[src/rtl/booth_pkg.sv]
// rtl/booth_pkg.sv - shared types and sizing helpers for the Booth multiplier
package booth_pkg;

  typedef enum logic [1:0] {
    IDLE = 2'd0,
    LOAD = 2'd1,
    CALC = 2'd2,
    DONE = 2'd3
  } booth_state_t;

  localparam int BOOTH_DW_DEFAULT = 5;

  // Step-counter width for the default operand width
  localparam int CNT_W = $clog2(BOOTH_DW_DEFAULT + 1);

  function automatic int booth_cnt_w(input int dw);
    return $clog2(dw + 1);
  endfunction

endpackage

[src/rtl/booth_step.sv]
// rtl/booth_step.sv - one combinational radix-2 Booth step (add/sub then arithmetic shift)
module booth_step
  import booth_pkg::*;
#(
  parameter int DW = BOOTH_DW_DEFAULT
) (
  input  logic [DW:0]   i_a,
  input  logic [DW-1:0] i_q,
  input  logic          i_q1,
  input  logic [DW:0]   i_m,
  output logic [DW:0]   o_a,
  output logic [DW-1:0] o_q,
  output logic          o_q1
);

  logic [DW:0] w_sum;

  always_comb begin
    w_sum = i_a;
    case ({i_q[0], i_q1})
      2'b01:   w_sum = i_a + i_m;
      2'b10:   w_sum = i_a - i_m;
      default: w_sum = i_a;
    endcase
  end

  // Shift {A,Q,Q-1} right by one, replicating the sign of the extended accumulator
  assign o_a  = {w_sum[DW], w_sum[DW:1]};
  assign o_q  = {w_sum[0], i_q[DW-1:1]};
  assign o_q1 = i_q[0];

endmodule

[src/rtl/booth_multiplier.sv]
// rtl/booth_multiplier.sv - sequential signed Booth multiplier; BOOTH_ZERO_SKIP_EN enables zero-operand shortcut
module booth_multiplier
  import booth_pkg::*;
#(
  parameter int DW = BOOTH_DW_DEFAULT
) (
  input  logic            clk,
  input  logic            rst,
  input  logic            start,
  input  logic [DW-1:0]   i_multiplicand,
  input  logic [DW-1:0]   i_multiplier,
  output logic [2*DW-1:0] o_product,
  output logic            o_ready,
  output logic            o_done
);

  localparam int            CW        = booth_cnt_w(DW);
  localparam logic [CW-1:0] LAST_STEP = CW'(DW - 1);

  booth_state_t  r_state;
  logic [DW-1:0] r_mcand;
  logic [DW-1:0] r_mplier;
  logic [DW:0]   r_a;
  logic [DW:0]   r_m;
  logic [DW-1:0] r_q;
  logic          r_q1;
  logic [CW-1:0] r_cnt;

  logic [DW:0]   w_a;
  logic [DW-1:0] w_q;
  logic          w_q1;
  logic          w_zero_skip;

`ifdef BOOTH_ZERO_SKIP_EN
  assign w_zero_skip = (r_mcand == '0) || (r_mplier == '0);
`else
  assign w_zero_skip = 1'b0;
`endif

  booth_step #(
    .DW(DW)
  ) u_step (
    .i_a (r_a),
    .i_q (r_q),
    .i_q1(r_q1),
    .i_m (r_m),
    .o_a (w_a),
    .o_q (w_q),
    .o_q1(w_q1)
  );

  always_ff @(posedge clk or negedge rst) begin
    if (!rst) begin
      r_state   <= IDLE;
      r_mcand   <= '0;
      r_mplier  <= '0;
      r_a       <= '0;
      r_m       <= '0;
      r_q       <= '0;
      r_q1      <= 1'b0;
      r_cnt     <= '0;
      o_product <= '0;
      o_ready   <= 1'b1;
      o_done    <= 1'b0;
    end else begin
      o_done <= 1'b0;
      case (r_state)
        IDLE: begin
          if (start) begin
            r_mcand  <= i_multiplicand;
            r_mplier <= i_multiplier;
            r_state  <= LOAD;
            o_ready  <= 1'b0;
          end
        end
        LOAD: begin
          r_a   <= '0;
          r_q   <= r_mplier;
          r_q1  <= 1'b0;
          r_m   <= {r_mcand[DW-1], r_mcand};
          r_cnt <= '0;
          if (w_zero_skip) begin
            r_state   <= DONE;
            o_product <= '0;
            o_done    <= 1'b1;
          end else begin
            r_state <= CALC;
          end
        end
        CALC: begin
          r_a   <= w_a;
          r_q   <= w_q;
          r_q1  <= w_q1;
          r_cnt <= r_cnt + 1'b1;
          // The final step's result is registered directly so it is visible in DONE
          if (r_cnt == LAST_STEP) begin
            r_state   <= DONE;
            o_product <= {w_a[DW-1:0], w_q};
            o_done    <= 1'b1;
          end
        end
        DONE: begin
          r_state <= IDLE;
          o_ready <= 1'b1;
        end
        default: begin
          r_state <= IDLE;
          o_ready <= 1'b1;
        end
      endcase
    end
  end

endmodule

[config.mk]
export PLATFORM = asap7
export DESIGN_NAME = booth_multiplier
export DESIGN_NICKNAME = d
export VERILOG_FILES = /design/src/rtl/booth_pkg.sv /design/src/rtl/booth_step.sv /design/src/rtl/booth_multiplier.sv
export SDC_FILE = /design/constraint.sdc
export NUM_CORES = 1
export LEC_CHECK = 0
export BUFFER_PORTS_ARGS = -buffer_cell BUFx2_ASAP7_75t_R
export CORE_MARGIN = 1.2
export CORE_UTILIZATION = 30
export CORNER = WC
export CTS_BUF_LIST = BUFx16f_ASAP7_75t_R
export CTS_CLUSTER_SIZE = 28
export DETAILED_ROUTE_END_ITERATION = 8
export HOLD_SLACK_MARGIN = 6.0
export PLACE_DENSITY = 0.5
export SLEW_MARGIN = 40
export SYNTH_ARGS = -nofsm -noshare
export SYNTH_HDL_FRONTEND = slang
export SYNTH_SLANG_ARGS = --single-unit
[constraint.sdc]
# times in ps, capacitances in fF
create_clock -name clk -period 910 [get_ports clk]
set_input_delay 45.5 -clock clk [delete_from_list [all_inputs] [get_ports clk]]
set_output_delay 45.5 -clock clk [all_outputs]
set_load 0.5 [all_outputs]
==> summary.log, run 1 <==
qor: run_status.run_status complete, no violations
qor: power_and_ir_drop.leakage 0.4015 µW
qor: clocking.clock_tree.root_cell BUFx16f_ASAP7_75t_R
qor: detailed_routing.first_pass_iters 3
qor: detailed_routing.vias 2391
qor: placement.dpl_worst_slack 290.2 ps
qor: die.die-area 178.8 µm²
qor: clocking.clockBufferDepth 2
qor: critical_path.crit_path_cell_trace INVx1 -> OA21x2 -> OA21x2 -> OR2x2 -> MAJx2 -> INVx1 -> FAx1 -> XOR2x2 -> XNOR2x2 -> AND2x2 -> XNOR2x2 -> AO21x1
qor: detailed_routing.detail_route.wl_per_cell 1.600 µm
qor: die.design.portCount 25
qor: detailed_routing.drt.antenna.violating_nets 0
qor: critical_path.path_max_fanout 7
qor: power_and_ir_drop.powerDensity 7317 nW/µm²
qor: timing.number_of_failing_hold_endpoints_at_the_final_stage 0
qor: cells_and_area.fill_cells 589
qor: critical_path.worstPathBufferInverterCount 2
qor: timing.final.setup_skew 3.592 ps
qor: clocking.clock_tree_from_tritoncts built
qor: placement.port_buffers 24
qor: timing.relSlewSlack 57.46%
qor: critical_path.path_delay_family XOR/XNOR gates
qor: global_routing.grt_util_all_layers 4.692%
qor: critical_path.critical_path_depth_in_cells 12
qor: cells_and_area.area_growth 22.00%
qor: placement.placedInstanceArea 42.27 µm²
qor: critical_path.kind_of_critical_path reg -> reg
qor: critical_path.r2r_end o_product[8]
qor: yosys.yosys_warnings 1
qor: global_routing.routing_usage_on_m3 8.095%
qor: global_routing.gr-usage-m2 12.71%
qor: detailed_routing.wirelength_m2 328 µm
qor: critical_path.cp-startpoint r_q1
qor: global_routing.maximum_number_of_pins_on_one_net_before_global_route_repair 23
qor: critical_path.worstPathArrival 645 ps
qor: global_routing.grt_busiest_layer M2
qor: cells_and_area.antenna_cells_inserted 0
qor: clocking.tritoncts.num_buffers 5
qor: critical_path.capturing_element_type_of_the_critical_path register
qor: critical_path.worst_path_max_delay_cell DFFASRHQNx1_ASAP7_75t_R
qor: cells_and_area.fin_util 37.40%
qor: timing.timing_worst_slew_pin_value 136.1 ps
qor: yosys.syn-mean-instance-area 0.1384 µm²
qor: detailed_routing.m3_length 281 µm
qor: critical_path.r2r_cells 12
qor: clocking.clock_insertion_delay_at_the_later_pin_of_the_skew_report 57 ps
qor: placement.dp_hpwl 504.8 µm
qor: critical_path.cpPeakStageDelay 118 ps
qor: cells_and_area.drive_gt1_share 32.73%
qor: timing.pins_over_their_slew_limit 0
qor: worst_hold_path.worstHoldPathType in -> async
qor: global_routing.total_gr_overflow 0
qor: die.core-area 117.8 µm²
qor: cells_and_area.stdcell_count 413
qor: critical_path.reg_to_reg_start r_q1
qor: timing.final.min_clock_period 622.1 ps
qor: cells_and_area.finalInstanceArea 44.06 µm²
qor: placement.dp_cells 405
qor: yosys.synth-seq-cells 43
qor: critical_path.critical_path_required 933 ps
qor: critical_path.worstSetupStartpointType register
qor: clocking.numClockSinks 43
qor: global_routing.first_global_vias 2190
qor: timing.final_min_period_over_clock_period 68.37%
qor: yosys.synth_cells 261
qor: yosys.syn_area 36.12 µm²
qor: detailed_routing.route.detailed.drc 0
qor: cells_and_area.finalNetCount 348
qor: detailed_routing.via_per_inst 5.789
qor: power_and_ir_drop.max-vdd-ir-drop 2.598 mV
qor: die.floorplan.die.height 13.37 µm
qor: detailed_routing.detailedRoute.firstIterationViolations 51
qor: cells_and_area.layout_common_cells DFFASRHQNx1_ASAP7_75t_R (43), TIEHIx1_ASAP7_75t_R (43), INVx1_ASAP7_75t_R (36)
qor: timing.setup_viol 0
qor: yosys.synth.yosys.seq_area_share 45.14%
qor: timing.max_clock_freq 1.607 GHz
qor: global_routing.global_route_wire_length_before_repair 1.094 mm
qor: die.num_rows 40
qor: global_routing.grt_util_m4 1.458%
qor: timing.final_critical_path_setup_slack 287.9 ps
qor: timing.grt_setup_unrepaired false
qor: critical_path.reg2reg_setup_slack 288 ps
qor: clocking.clk_transition_reported_paths 16 ps
qor: placement.gp_congestion 0.5448
qor: yosys.synthDistinctLibCells 34
qor: run.cap_violations 0
qor: die.die-width 13.37 µm
qor: detailed_routing.totalWireLength 661 µm
qor: die.start_util 30.66%
qor: detailed_routing.m4WireLength 44 µm
qor: clocking.cts_max_level 2
qor: timing.setup-tns-final 0 ps
==> kinds of logic after synthesis <==
group / after synthesis / share of synthesized area (%)
other: 1 / 0.1211
AOI/OAI and AO/OA: 77 / 22.69
adders and majority gates: 3 / 1.494
xor gates and xnor gates: 9 / 4.078
and+or+nand+nor: 77 / 19.18
buffers and inverters: 51 / 7.307
DFF: 43 / 45.14
==> cells in the mapped netlist <==
master / instances / share of area [%]
XNOR2x1_ASAP7_75t_R: 2 / 0.97
INVx2_ASAP7_75t_R: 2 / 0.32
AND3x4_ASAP7_75t_R: 1 / 0.57
BUFx2_ASAP7_75t_R: 13 / 2.6
TIEHIx1_ASAP7_75t_R: 1 / 0.12
AO21x2_ASAP7_75t_R: 2 / 0.57
AOI22x1_ASAP7_75t_R: 2 / 0.81
AO21x1_ASAP7_75t_R: 30 / 7.3
AND3x1_ASAP7_75t_R: 6 / 1.5
OA22x2_ASAP7_75t_R: 2 / 0.81
XNOR2x2_ASAP7_75t_R: 4 / 1.8
AND4x2_ASAP7_75t_R: 1 / 0.32
AO22x1_ASAP7_75t_R: 2 / 0.73
DFFASRHQNx1_ASAP7_75t_R: 43 / 45
AND2x2_ASAP7_75t_R: 15 / 3.6
AO221x1_ASAP7_75t_R: 3 / 1.2
INVx1_ASAP7_75t_R: 36 / 4.4
FAx1_ASAP7_75t_R: 2 / 1.1
AND4x1_ASAP7_75t_R: 1 / 0.28
NAND2x1_ASAP7_75t_R: 19 / 4.6
OR5x1_ASAP7_75t_R: 1 / 0.32
OA211x2_ASAP7_75t_R: 5 / 1.6
MAJx2_ASAP7_75t_R: 1 / 0.36
OA21x2_ASAP7_75t_R: 22 / 6.2
OR3x1_ASAP7_75t_R: 12 / 2.9
AOI21x1_ASAP7_75t_R: 1 / 0.32
XOR2x2_ASAP7_75t_R: 3 / 1.3
OA33x2_ASAP7_75t_R: 1 / 0.40
AO31x2_ASAP7_75t_R: 1 / 0.65
AO32x1_ASAP7_75t_R: 2 / 0.65
NOR2x1_ASAP7_75t_R: 15 / 3.6
OAI21x1_ASAP7_75t_R: 3 / 0.97
OR2x2_ASAP7_75t_R: 6 / 1.5
AOI211x1_ASAP7_75t_R: 1 / 0.48
==> power breakdown <==
part | total, µW | internal (µW) | switching, µW
combinational | 180 | 102 | 78.0
sequential | 95.6 | 74.8 | 20.8
clock | 46.8 | 30.1 | 16.6
total | 322 | 207 | 115
==> per-layer routing <==
layer | vias up | share of wire (%)
M1 | 954 | -
M2 | 1345 | 50
M3 | 84 | 43
M4 | 8 | 6.7
M5 | 0 | 0.91
M6 | 0 | 0
M7 | - | 0
==> area by class of cell <==
| class | count | area, µm² | share of cell area (%) |
|---|---|---|---|
| inverter | 38 | 1.706 | 3.872 |
| tap | 80 | 2.333 | 5.295 |
| clock inverter | 2 | 0.1166 | 0.2647 |
| timing repair buffer | 36 | 2.989 | 6.784 |
| multi-input combinational | 166 | 17.13 | 38.88 |
| tie | 43 | 1.881 | 4.269 |
| sequential | 43 | 16.30 | 37.00 |
| clock buffer | 5 | 1.604 | 3.640 |
==> per-stage QoR <==
step,hold slack (ps),total power [µW]
6_report,15.72,322.4
4_1_cts,17.10,324.8
5_1_grt,17.50,337.2
3_5_place_dp,54.91,277.7
3_3_place_gp,81.69,271.8
2_1_floorplan,2.658,251.5
==> worst max-delay path by stage <==
stage,to,slack [ps]
final,o_product[8],288
after global placement,o_product[8],298
after detailed placement,o_product[8],290
after global routing,o_product[8],265
after CTS,o_product[8],287
after floorplan,o_product[8],310
==> sequential cells by signal, summed over array words and instances, names as in the netlist <==
signal,count
o_done,1
o_product,10
r_m,5
r_q,5
o_ready,1
r_cnt,3
r_mcand,5
r_q1,1
r_a,5
r_mplier,5
r_state,2
==> timing repair <==
action,4_1_cts,5_1_grt
setup endpoints to repair,0,0
gates resized for setup,0,0
setup buffers,0,0
hold endpoints to repair,7,0
hold buffers,1,0
(Power assumes the default switching activity.)
==> inputs of run 2 (changes only) <==
--- a/config.mk
+++ b/config.mk
@@ -5,6 +5,7 @@
 export SDC_FILE = /design/constraint.sdc
 export NUM_CORES = 1
 export LEC_CHECK = 0
+export ABC_AREA = 1
 export BUFFER_PORTS_ARGS = -buffer_cell BUFx2_ASAP7_75t_R
 export CORE_MARGIN = 1.2
 export CORE_UTILIZATION = 30
==> constraint.sdc (replaced) <==
# times in ps, capacitances in fF
create_clock -name clk -period 580 [get_ports clk]
set_input_delay 29 -clock clk [delete_from_list [all_inputs] [get_ports clk]]
set_output_delay 29 -clock clk [all_outputs]
set_load 0.5 [all_outputs]
==> summary.log, run 2 <==
qor: timing.final_min_period_over_clock_period 90.82% [+22 points]
qor: critical_path.path_max_fanout 5 [-2]
qor: run.cap_violations 0 [unchanged]
qor: worst_hold_path.worstHoldPathType in -> reg
qor: detailed_routing.route.detailed.drc 0 [unchanged]
qor: clocking.clk_transition_reported_paths 15 ps [about the same]
qor: detailed_routing.drt.antenna.violating_nets 0 [unchanged]
qor: yosys.synthDistinctLibCells 28 [-18%]
qor: timing.setup-tns-final 0 ps [unchanged]
qor: critical_path.worstPathArrival 549 ps [-97 ps]
qor: die.die-width 12.93 µm [-3.3%]
qor: timing.timing_worst_slew_pin_value 145.0 ps [+8.813 ps]
qor: global_routing.first_global_vias 1880 [-14%]
qor: critical_path.critical_path_required 602 ps [-331 ps]
qor: placement.placedInstanceArea 38.94 µm² [-7.9%]
qor: yosys.synth.yosys.seq_area_share 48.97% [+3.8 points]
qor: cells_and_area.fill_cells 564 [-4.2%]
qor: cells_and_area.layout_common_cells INVx1_ASAP7_75t_R (43), DFFASRHQNx1_ASAP7_75t_R (43), TIEHIx1_ASAP7_75t_R (43)
qor: cells_and_area.fin_util 38.37% [+0.97 points]
qor: power_and_ir_drop.p_clk_share 16.3% [+1.8 points]
qor: clocking.clockBufferDepth 2 [unchanged]
qor: placement.dp_cells 368 [-9.1%]
qor: timing.max_clock_freq 1.898 GHz [+18%]
qor: die.design.portCount 25 [unchanged]
qor: die.floorplan.die.height 12.93 µm [-3.3%]
qor: placement.dp_hpwl 412.1 µm [-18%]
qor: die.num_rows 38 [-5.0%]
qor: critical_path.r2r_cells 10 [-2]
qor: yosys.synth_cells 228 [-13%]
qor: clocking.cts_repair_resize_count 0 [unchanged]
qor: clocking.clock_insertion_delay_at_the_later_pin_of_the_skew_report 56 ps [about the same]
qor: detailed_routing.m4WireLength 48 µm [+9.1%]
qor: yosys.post_synth_fa_ha_maj_area_fraction 1.226% [-0.27 points]
qor: yosys.top_count_cell_post_synth DFFASRHQNx1_ASAP7_75t_R
qor: yosys.synth-async-reset-ratio 100.0% [unchanged]
qor: yosys.yosys_warnings 1 [unchanged]
qor: worst_hold_path.min_delay_path_depth 2
qor: power_and_ir_drop.max-vdd-ir-drop 3.395 mV [+31%]
qor: timing.pins_over_their_slew_limit 0 [unchanged]
qor: yosys.synth_simple_gate_area_share 18.05% [-1.1 points]
qor: clocking.cts_max_level 2 [unchanged]
qor: global_routing.maximum_number_of_pins_on_one_net_before_global_route_repair 25 [+8.7%]
qor: timing.final.min_clock_period 526.7 ps [-95.39 ps]
qor: clocking.clock_tree.root_cell BUFx16f_ASAP7_75t_R
qor: yosys.synth-seq-cells 43 [unchanged]
qor: cells_and_area.finalNetCount 319 [-8.3%]
qor: cells_and_area.antenna_cells_inserted 0 [unchanged]
qor: clocking.numClockSinks 43 [unchanged]
qor: power_and_ir_drop.power.switching 176.8 µW [+53%]
qor: yosys.yosys.area.top_type DFFASRHQNx1_ASAP7_75t_R
qor: yosys.yosys-top-cells-count DFFASRHQNx1_ASAP7_75t_R (43), INVx1_ASAP7_75t_R (42), NAND2x1_ASAP7_75t_R (23), NOR2x1_ASAP7_75t_R (19)
qor: detailed_routing.m3_length 229 µm [-19%]
qor: timing.setup_viol 0 [unchanged]
qor: cells_and_area.drive_gt1_share 23.61% [-9.1 points]
qor: power_and_ir_drop.seq_power_share 31.3% [+1.6 points]
qor: power_and_ir_drop.comb_power_share 52.4% [-3.4 points]
qor: critical_path.r2r_end r_a[2]
qor: power_and_ir_drop.switching_share 38.76% [+3.0 points]
qor: yosys.netlist_top_cells_area DFFASRHQNx1_ASAP7_75t_R (49%), NAND2x1_ASAP7_75t_R (6.0%), INVx1_ASAP7_75t_R (5.5%), NOR2x1_ASAP7_75t_R (5.0%), OA21x2_ASAP7_75t_R (4.0%)
qor: power_and_ir_drop.leakage 0.3425 µW [-15%]
qor: power_and_ir_drop.powerDensity 11060 nW/µm² [+51%]
qor: yosys.synthDominantCellAreaShare 48.97% [+3.8 points]
qor: detailed_routing.detail_route.wl_per_cell 1.402 µm [-12%]
qor: detailed_routing.first_pass_iters 2 [-1]
qor: critical_path.worstSetupStartpointType register
qor: detailed_routing.detailedRoute.firstIterationViolations 66 [+29%]
qor: detailed_routing.wirelength_m2 246 µm [-25%]
qor: worst_hold_path.worst_case_hold_path_end_point r_mcand[3]
qor: power_and_ir_drop.internal_power 279.0 µW [+35%]
qor: clocking.tritoncts.num_buffers 5 [unchanged]
qor: timing.number_of_failing_hold_endpoints_at_the_final_stage 0 [unchanged]
qor: worst_hold_path.min-delay-start i_multiplicand[3]
qor: die.core-area 107.5 µm² [-8.8%]
qor: cells_and_area.finalInstanceArea 41.25 µm² [-6.4%]
qor: detailed_routing.via_per_inst 5.396 [-6.8%]
qor: timing.final.setup_skew 3.251 ps [-0.3414 ps]
qor: detailed_routing.totalWireLength 534 µm [-19%]
qor: detailed_routing.vias 2056 [-14%]
qor: cells_and_area.stdcell_count 381 [-7.7%]
qor: timing.grt_setup_unrepaired false
qor: die.start_util 30.97% [+0.31 points]
qor: cells_and_area.area_growth 23.92%
qor: clocking.clock_tree_from_tritoncts built
qor: placement.port_buffers 24 [unchanged]
qor: cells_and_area.largest_register_ff_count 10 [unchanged]
qor: yosys.synth-main-ff-cell DFFASRHQNx1_ASAP7_75t_R
qor: yosys.complex_gate_fraction_of_the_synthesized_area 19.01% [-3.7 points]
qor: critical_path.reg2reg_setup_slack 53 ps [-235 ps]
qor: placement.gp_congestion 0.5312 [-2.5%]
qor: power_and_ir_drop.totalPowerFinal 456.1 µW [+41%]
qor: global_routing.global_route_wire_length_before_repair 897 µm [-18%]
qor: die.die-area 167.3 µm² [-6.4%]
qor: critical_path.reg_to_reg_start r_q1
qor: global_routing.total_gr_overflow 0 [unchanged]
qor: global_routing.grt_util_all_layers 4.172% [-0.52 points]
qor: critical_path.capturing_element_type_of_the_critical_path register
qor: critical_path.kind_of_critical_path reg -> reg
qor: cells_and_area.largest_register_by_flop_count o_product
qor: run_status.run_status complete, no violations
qor: yosys.syn-mean-instance-area 0.1460 µm² [+5.5%]
qor: yosys.main_combinational_cell_family_by_area_after_synthesis compound AO/OA/AOI/OAI gates
qor: timing.relSlewSlack 54.70% [-2.8 points]
qor: yosys.syn_area 33.29 µm² [-7.8%]
qor: yosys.synthXorXnorAreaFrac 4.862% [+0.78 points]
run 2: cell types whose count changed after synthesis, sizes merged, moves of 5 or more:
cell,change
AO21,-18
AND2,-12
OR3,-11
AOI21,+9
OA21,-9
INV,+8
BUF,-7
NAND3,+6
NAND2,+5
OA211,-5
OAI21,+5
OR2,-5
XOR2,+5
run 2: how the worst max path moves through the flow:
| stage | start | end | slack [ps] | depth (start not counted) |
|---|---|---|---|---|
| detailed placement | r_q1 | r_a[2] | 52 | 10 |
| finish | r_q1 | r_a[2] | 53 | 10 |
| CTS | r_q1 | r_a[2] | 50 | 10 |
| global route | r_q1 | r_a[2] | 24 | 10 |
| global placement | r_q1 | r_a[2] | 62 | 10 |
| floorplan | r_q1 | r_a[2] | 77 | 10 |
run 2: layout make-up:
| cell class | count | area, µm² | area share, % |
|---|---|---|---|
| sequential | 43 | 16.30 | 39.52 |
| clock buffer | 5 | 1.604 | 3.888 |
| tap | 76 | 2.216 | 5.373 |
| timing repair buffer | 33 | 2.552 | 6.186 |
| tie | 43 | 1.881 | 4.560 |
| inverter | 46 | 2.143 | 5.196 |
| clock inverter | 3 | 0.1895 | 0.4595 |
| multi-input combinational | 132 | 14.36 | 34.82 |
run 2: power groups by stage:
| stage | Combinational [µW] | Sequential (µW) | Clock, µW |
|---|---|---|---|
| after global routing | 256 | 145 | 77.7 |
| after floorplan | 210 | 142 | 0 |
| final | 239 | 143 | 74.4 |
| after detailed placement | 240 | 144 | 0 |
| after global placement | 239 | 144 | 0 |
| after CTS | 241 | 143 | 75.9 |
run 2: metal layers:
layer,vias to the layer above,GRT usage (%),part of all wire [%]
M2,1151,10.40,46
M3,71,7.308,43
M1,824,-,-
M4,10,1.820,9.0
M6,0,0,0
M5,0,1.110,1.7
M7,-,0,0
run 2: kinds of logic (layout without fill, tap and decap cells):
group,Yosys count,count (layout)
buf+inv,52,87
fa+ha+maj,2,2
other cells,1,43
xor+xnor,10,10
compound gates,57,57
simple gates,63,63
flops,43,43
run 2: worst max-delay path, cell delays in order (launching register included):
cell,delay (ps)
DFFASRHQNx1_ASAP7_75t_R,122
NAND2x2_ASAP7_75t_R,58
INVx3_ASAP7_75t_R,25
OAI21x1_ASAP7_75t_R,37
AOI21x1_ASAP7_75t_R,24
OAI21x1_ASAP7_75t_R,31
INVx1_ASAP7_75t_R,26
FAx1_ASAP7_75t_R,72
NAND2x1_ASAP7_75t_R,29
OA21x2_ASAP7_75t_R,36
AO22x1_ASAP7_75t_R,32
run 2: through the flow:
stage	hold WS (ps)	setup WS [ps]
detailed placement	68.31	51.85
global route	6.385	23.83
global placement	67.81	62.31
finish	8.727	53.25
floorplan	-13.84	77.00
CTS	7.441	49.83
run 2: timing repair:
action | in CTS | in global routing
setup buffers | 0 | 0
hold buffers | 0 | 3
endpoints found under the hold margin | 0 | 8
==> inputs of run 3 (changes only) <==
--- a/config.mk
+++ b/config.mk
@@ -5,7 +5,6 @@
 export SDC_FILE = /design/constraint.sdc
 export NUM_CORES = 1
 export LEC_CHECK = 0
-export ABC_AREA = 1
 export BUFFER_PORTS_ARGS = -buffer_cell BUFx2_ASAP7_75t_R
 export CORE_MARGIN = 1.2
 export CORE_UTILIZATION = 30
==> summary.log, run 3 (synthesis results as in run 1) <==
qor: clocking.clockBufferDepth 2 [unchanged]
qor: clocking.clk_transition_reported_paths 15 ps [about the same]
qor: run.cap_violations 0 [unchanged]
qor: timing.final_min_period_over_clock_period 98.50% [+7.7 points]
qor: detailed_routing.vias 2425 [+18%]
qor: critical_path.kind_of_critical_path reg -> reg
qor: detailed_routing.totalWireLength 647 µm [+21%]
qor: die.design.portCount 25 [unchanged]
qor: power_and_ir_drop.p_clk_share 14.3% [-2.0 points]
qor: placement.gp_congestion 0.5412 [+1.9%]
qor: detailed_routing.via_per_inst 5.679 [+5.2%]
qor: global_routing.grt_util_all_layers 4.638% [+0.47 points]
qor: timing.relSlewSlack 46.79% [-7.9 points]
qor: clocking.clock_tree_from_tritoncts built
qor: power_and_ir_drop.max-vdd-ir-drop 3.212 mV [-5.4%]
qor: cells_and_area.area_growth 23.86% [about the same]
qor: critical_path.worstSetupEndpoint o_product[8]
qor: die.floorplan.die.height 13.37 µm [+3.4%]
qor: global_routing.first_global_vias 2289 [+22%]
qor: power_and_ir_drop.leakage 0.4043 µW [+18%]
qor: worst_hold_path.worstHoldPathType in -> reg
qor: die.die-width 13.37 µm [+3.4%]
qor: timing.final.setup_skew 2.951 ps [-0.2998 ps]
qor: cells_and_area.finalNetCount 362 [+13%]
qor: timing.max_clock_freq 1.750 GHz [-7.8%]
qor: placement.dp_hpwl 492.6 µm [+20%]
qor: power_and_ir_drop.switching_share 35.67% [-3.1 points]
qor: worst_hold_path.min-delay-start start
qor: cells_and_area.fin_util 37.97% [-0.40 points]
qor: timing.final.min_clock_period 571.3 ps [+44.57 ps]
qor: clocking.cts_repair_resize_count 0 [unchanged]
qor: power_and_ir_drop.powerDensity 11390 nW/µm² [+3.0%]
qor: clocking.tritoncts.num_buffers 5 [unchanged]
qor: critical_path.capturing_element_type_of_the_critical_path register
qor: detailed_routing.detailedRoute.firstIterationViolations 47 [-29%]
qor: clocking.numClockSinks 43 [unchanged]
qor: critical_path.r2r_end o_product[8]
qor: cells_and_area.fill_cells 593 [+5.1%]
qor: timing.timing_worst_slew_pin_value 170.3 ps [+25.32 ps]
qor: timing.pins_over_their_slew_limit 0 [unchanged]
qor: power_and_ir_drop.power.switching 181.7 µW [+2.8%]
qor: power_and_ir_drop.comb_power_share 56.9% [+4.5 points]
qor: cells_and_area.layout_common_cells BUFx2_ASAP7_75t_R (50), DFFASRHQNx1_ASAP7_75t_R (43), TIEHIx1_ASAP7_75t_R (43)
qor: detailed_routing.drt.antenna.violating_nets 0 [unchanged]
qor: cells_and_area.finalInstanceArea 44.73 µm² [+8.4%]
qor: run_status.run_status complete, no violations
qor: timing.grt_setup_unrepaired true
qor: cells_and_area.drive_gt1_share 35.73% [+12 points]
qor: critical_path.path_max_fanout 4 [-1]
qor: detailed_routing.first_pass_iters 4 [+2]
qor: global_routing.maximum_number_of_pins_on_one_net_before_global_route_repair 29 [+16%]
qor: placement.port_buffers 24 [unchanged]
qor: die.num_rows 40 [+5.3%]
qor: timing.hold_slack 17.82 ps [+9.094 ps]
qor: cells_and_area.largest_register_by_flop_count o_product
qor: cells_and_area.mostFrequentLayoutCell BUFx2_ASAP7_75t_R
qor: cells_and_area.antenna_cells_inserted 0 [unchanged]
qor: critical_path.worstSetupStartpointType register
qor: power_and_ir_drop.seq_power_share 28.8% [-2.5 points]
qor: critical_path.r2r_cells 12 [+2]
qor: global_routing.total_gr_overflow 0 [unchanged]
qor: timing.setup-tns-final 0 ps [unchanged]
qor: critical_path.reg_to_reg_start r_a[0]
qor: clocking.cts_max_level 2 [unchanged]
qor: die.die-area 178.8 µm² [+6.9%]
qor: power_and_ir_drop.internal_power 327.2 µW [+17%]
qor: timing.setup_viol 0 [unchanged]
qor: critical_path.worstPathArrival 595 ps [+46 ps]
qor: clocking.clock_insertion_delay_at_the_later_pin_of_the_skew_report 56 ps [about the same]
qor: timing.number_of_failing_hold_endpoints_at_the_final_stage 0 [unchanged]
qor: global_routing.global_route_wire_length_before_repair 1.091 mm [+22%]
qor: detailed_routing.detail_route.wl_per_cell 1.515 µm [+8.1%]
qor: detailed_routing.route.detailed.drc 0 [unchanged]
qor: critical_path.critical_path_required 604 ps [+2 ps]
qor: critical_path.cp-startpoint r_a[0]
qor: cells_and_area.largest_register_ff_count 10 [unchanged]
qor: die.start_util 30.66% [-0.31 points]
qor: clocking.number_of_setup_buffers_added_after_cts 0 [unchanged]
qor: clocking.clock_tree.root_cell BUFx16f_ASAP7_75t_R
qor: die.core-area 117.8 µm² [+9.6%]
qor: critical_path.reg2reg_setup_slack 9 ps [-45 ps]
qor: placement.placedInstanceArea 42.28 µm² [+8.6%]
-- run 3: cell types whose count changed in the layout (fill, tap and decap cells not counted), moves of 6 or more --
cell / delta
BUFx2_ASAP7_75t_R: +19
AO21x1_ASAP7_75t_R: +17
AND2x2_ASAP7_75t_R: +12
OR3x1_ASAP7_75t_R: +11
AOI21x1_ASAP7_75t_R: -9
OA21x2_ASAP7_75t_R: +9
INVx1_ASAP7_75t_R: -8
NAND3x1_ASAP7_75t_R: -6
-- run 3: worst min-delay path by stage --
stage / slack, ps / cells after the start / to
final: 18 / 3 / o_ready
after global routing: 20 / 3 / o_ready
after CTS: 18 / 3 / o_ready
after detailed placement: 65 / 1 / r_a[4]
after global placement: 65 / 2 / r_mplier[1]
after floorplan: -14 / 0 / o_ready
-- run 3: per-layer routing --
layer / track usage, % / vias to the layer above / routed length [µm]
M7: 0 / - / 0
M2: 11.37 / 1348 / 304
M6: 0 / 0 / 0
M1: - / 981 / -
M5: 0.6820 / 0 / 4
M3: 8.771 / 89 / 297
M4: 1.877 / 7 / 41
-- run 3: stage by stage --
stage	setup WS, ps	std cells	total power, µW
after floorplan	-5.889	303	395.1
after global placement	11.13	410	437.3
after detailed placement	6.605	410	439.0
after CTS	3.864	427	513.8
after global routing	-4.094	427	533.6
final	8.684	427	509.3
-- run 3: area by class of cell --
type / instances / area (µm²) / area share (%)
inverter: 38 / 1.720 / 3.846
multi-input combinational: 166 / 17.13 / 38.30
tap: 80 / 2.333 / 5.215
tie: 43 / 1.881 / 4.205
clock buffer: 5 / 1.604 / 3.585
sequential: 43 / 16.30 / 36.44
clock inverter: 2 / 0.1166 / 0.2608
timing repair buffer: 50 / 3.645 / 8.149
-- run 3: worst max-delay path, cell delays in order (launching register included) --
cell and delay [ps]:
DFFASRHQNx1_ASAP7_75t_R 102, OA21x2_ASAP7_75t_R 44, OA21x2_ASAP7_75t_R 26, OA21x2_ASAP7_75t_R 38
OR2x2_ASAP7_75t_R 36, MAJx2_ASAP7_75t_R 43, INVx2_ASAP7_75t_R 14, FAx1_ASAP7_75t_R 26
XOR2x2_ASAP7_75t_R 57, XNOR2x2_ASAP7_75t_R 52, AND2x2_ASAP7_75t_R 30, XNOR2x2_ASAP7_75t_R 43
AO21x1_ASAP7_75t_R 28
-- run 3: what timing repair did --
action                                  4_1_cts  5_1_grt
hold buffers                                 10        0
endpoints found under the setup margin        0        2
hold endpoints to repair                     10        0
-- run 3: power by group through the flow --
stage | Combinational, µW | Sequential [µW] | Clock, µW
6_report | 290 | 147 | 72.9
3_3_place_gp | 290 | 148 | 0
2_1_floorplan | 249 | 147 | 0
4_1_cts | 293 | 147 | 73.9
3_5_place_dp | 291 | 148 | 0
5_1_grt | 308 | 149 | 76.1
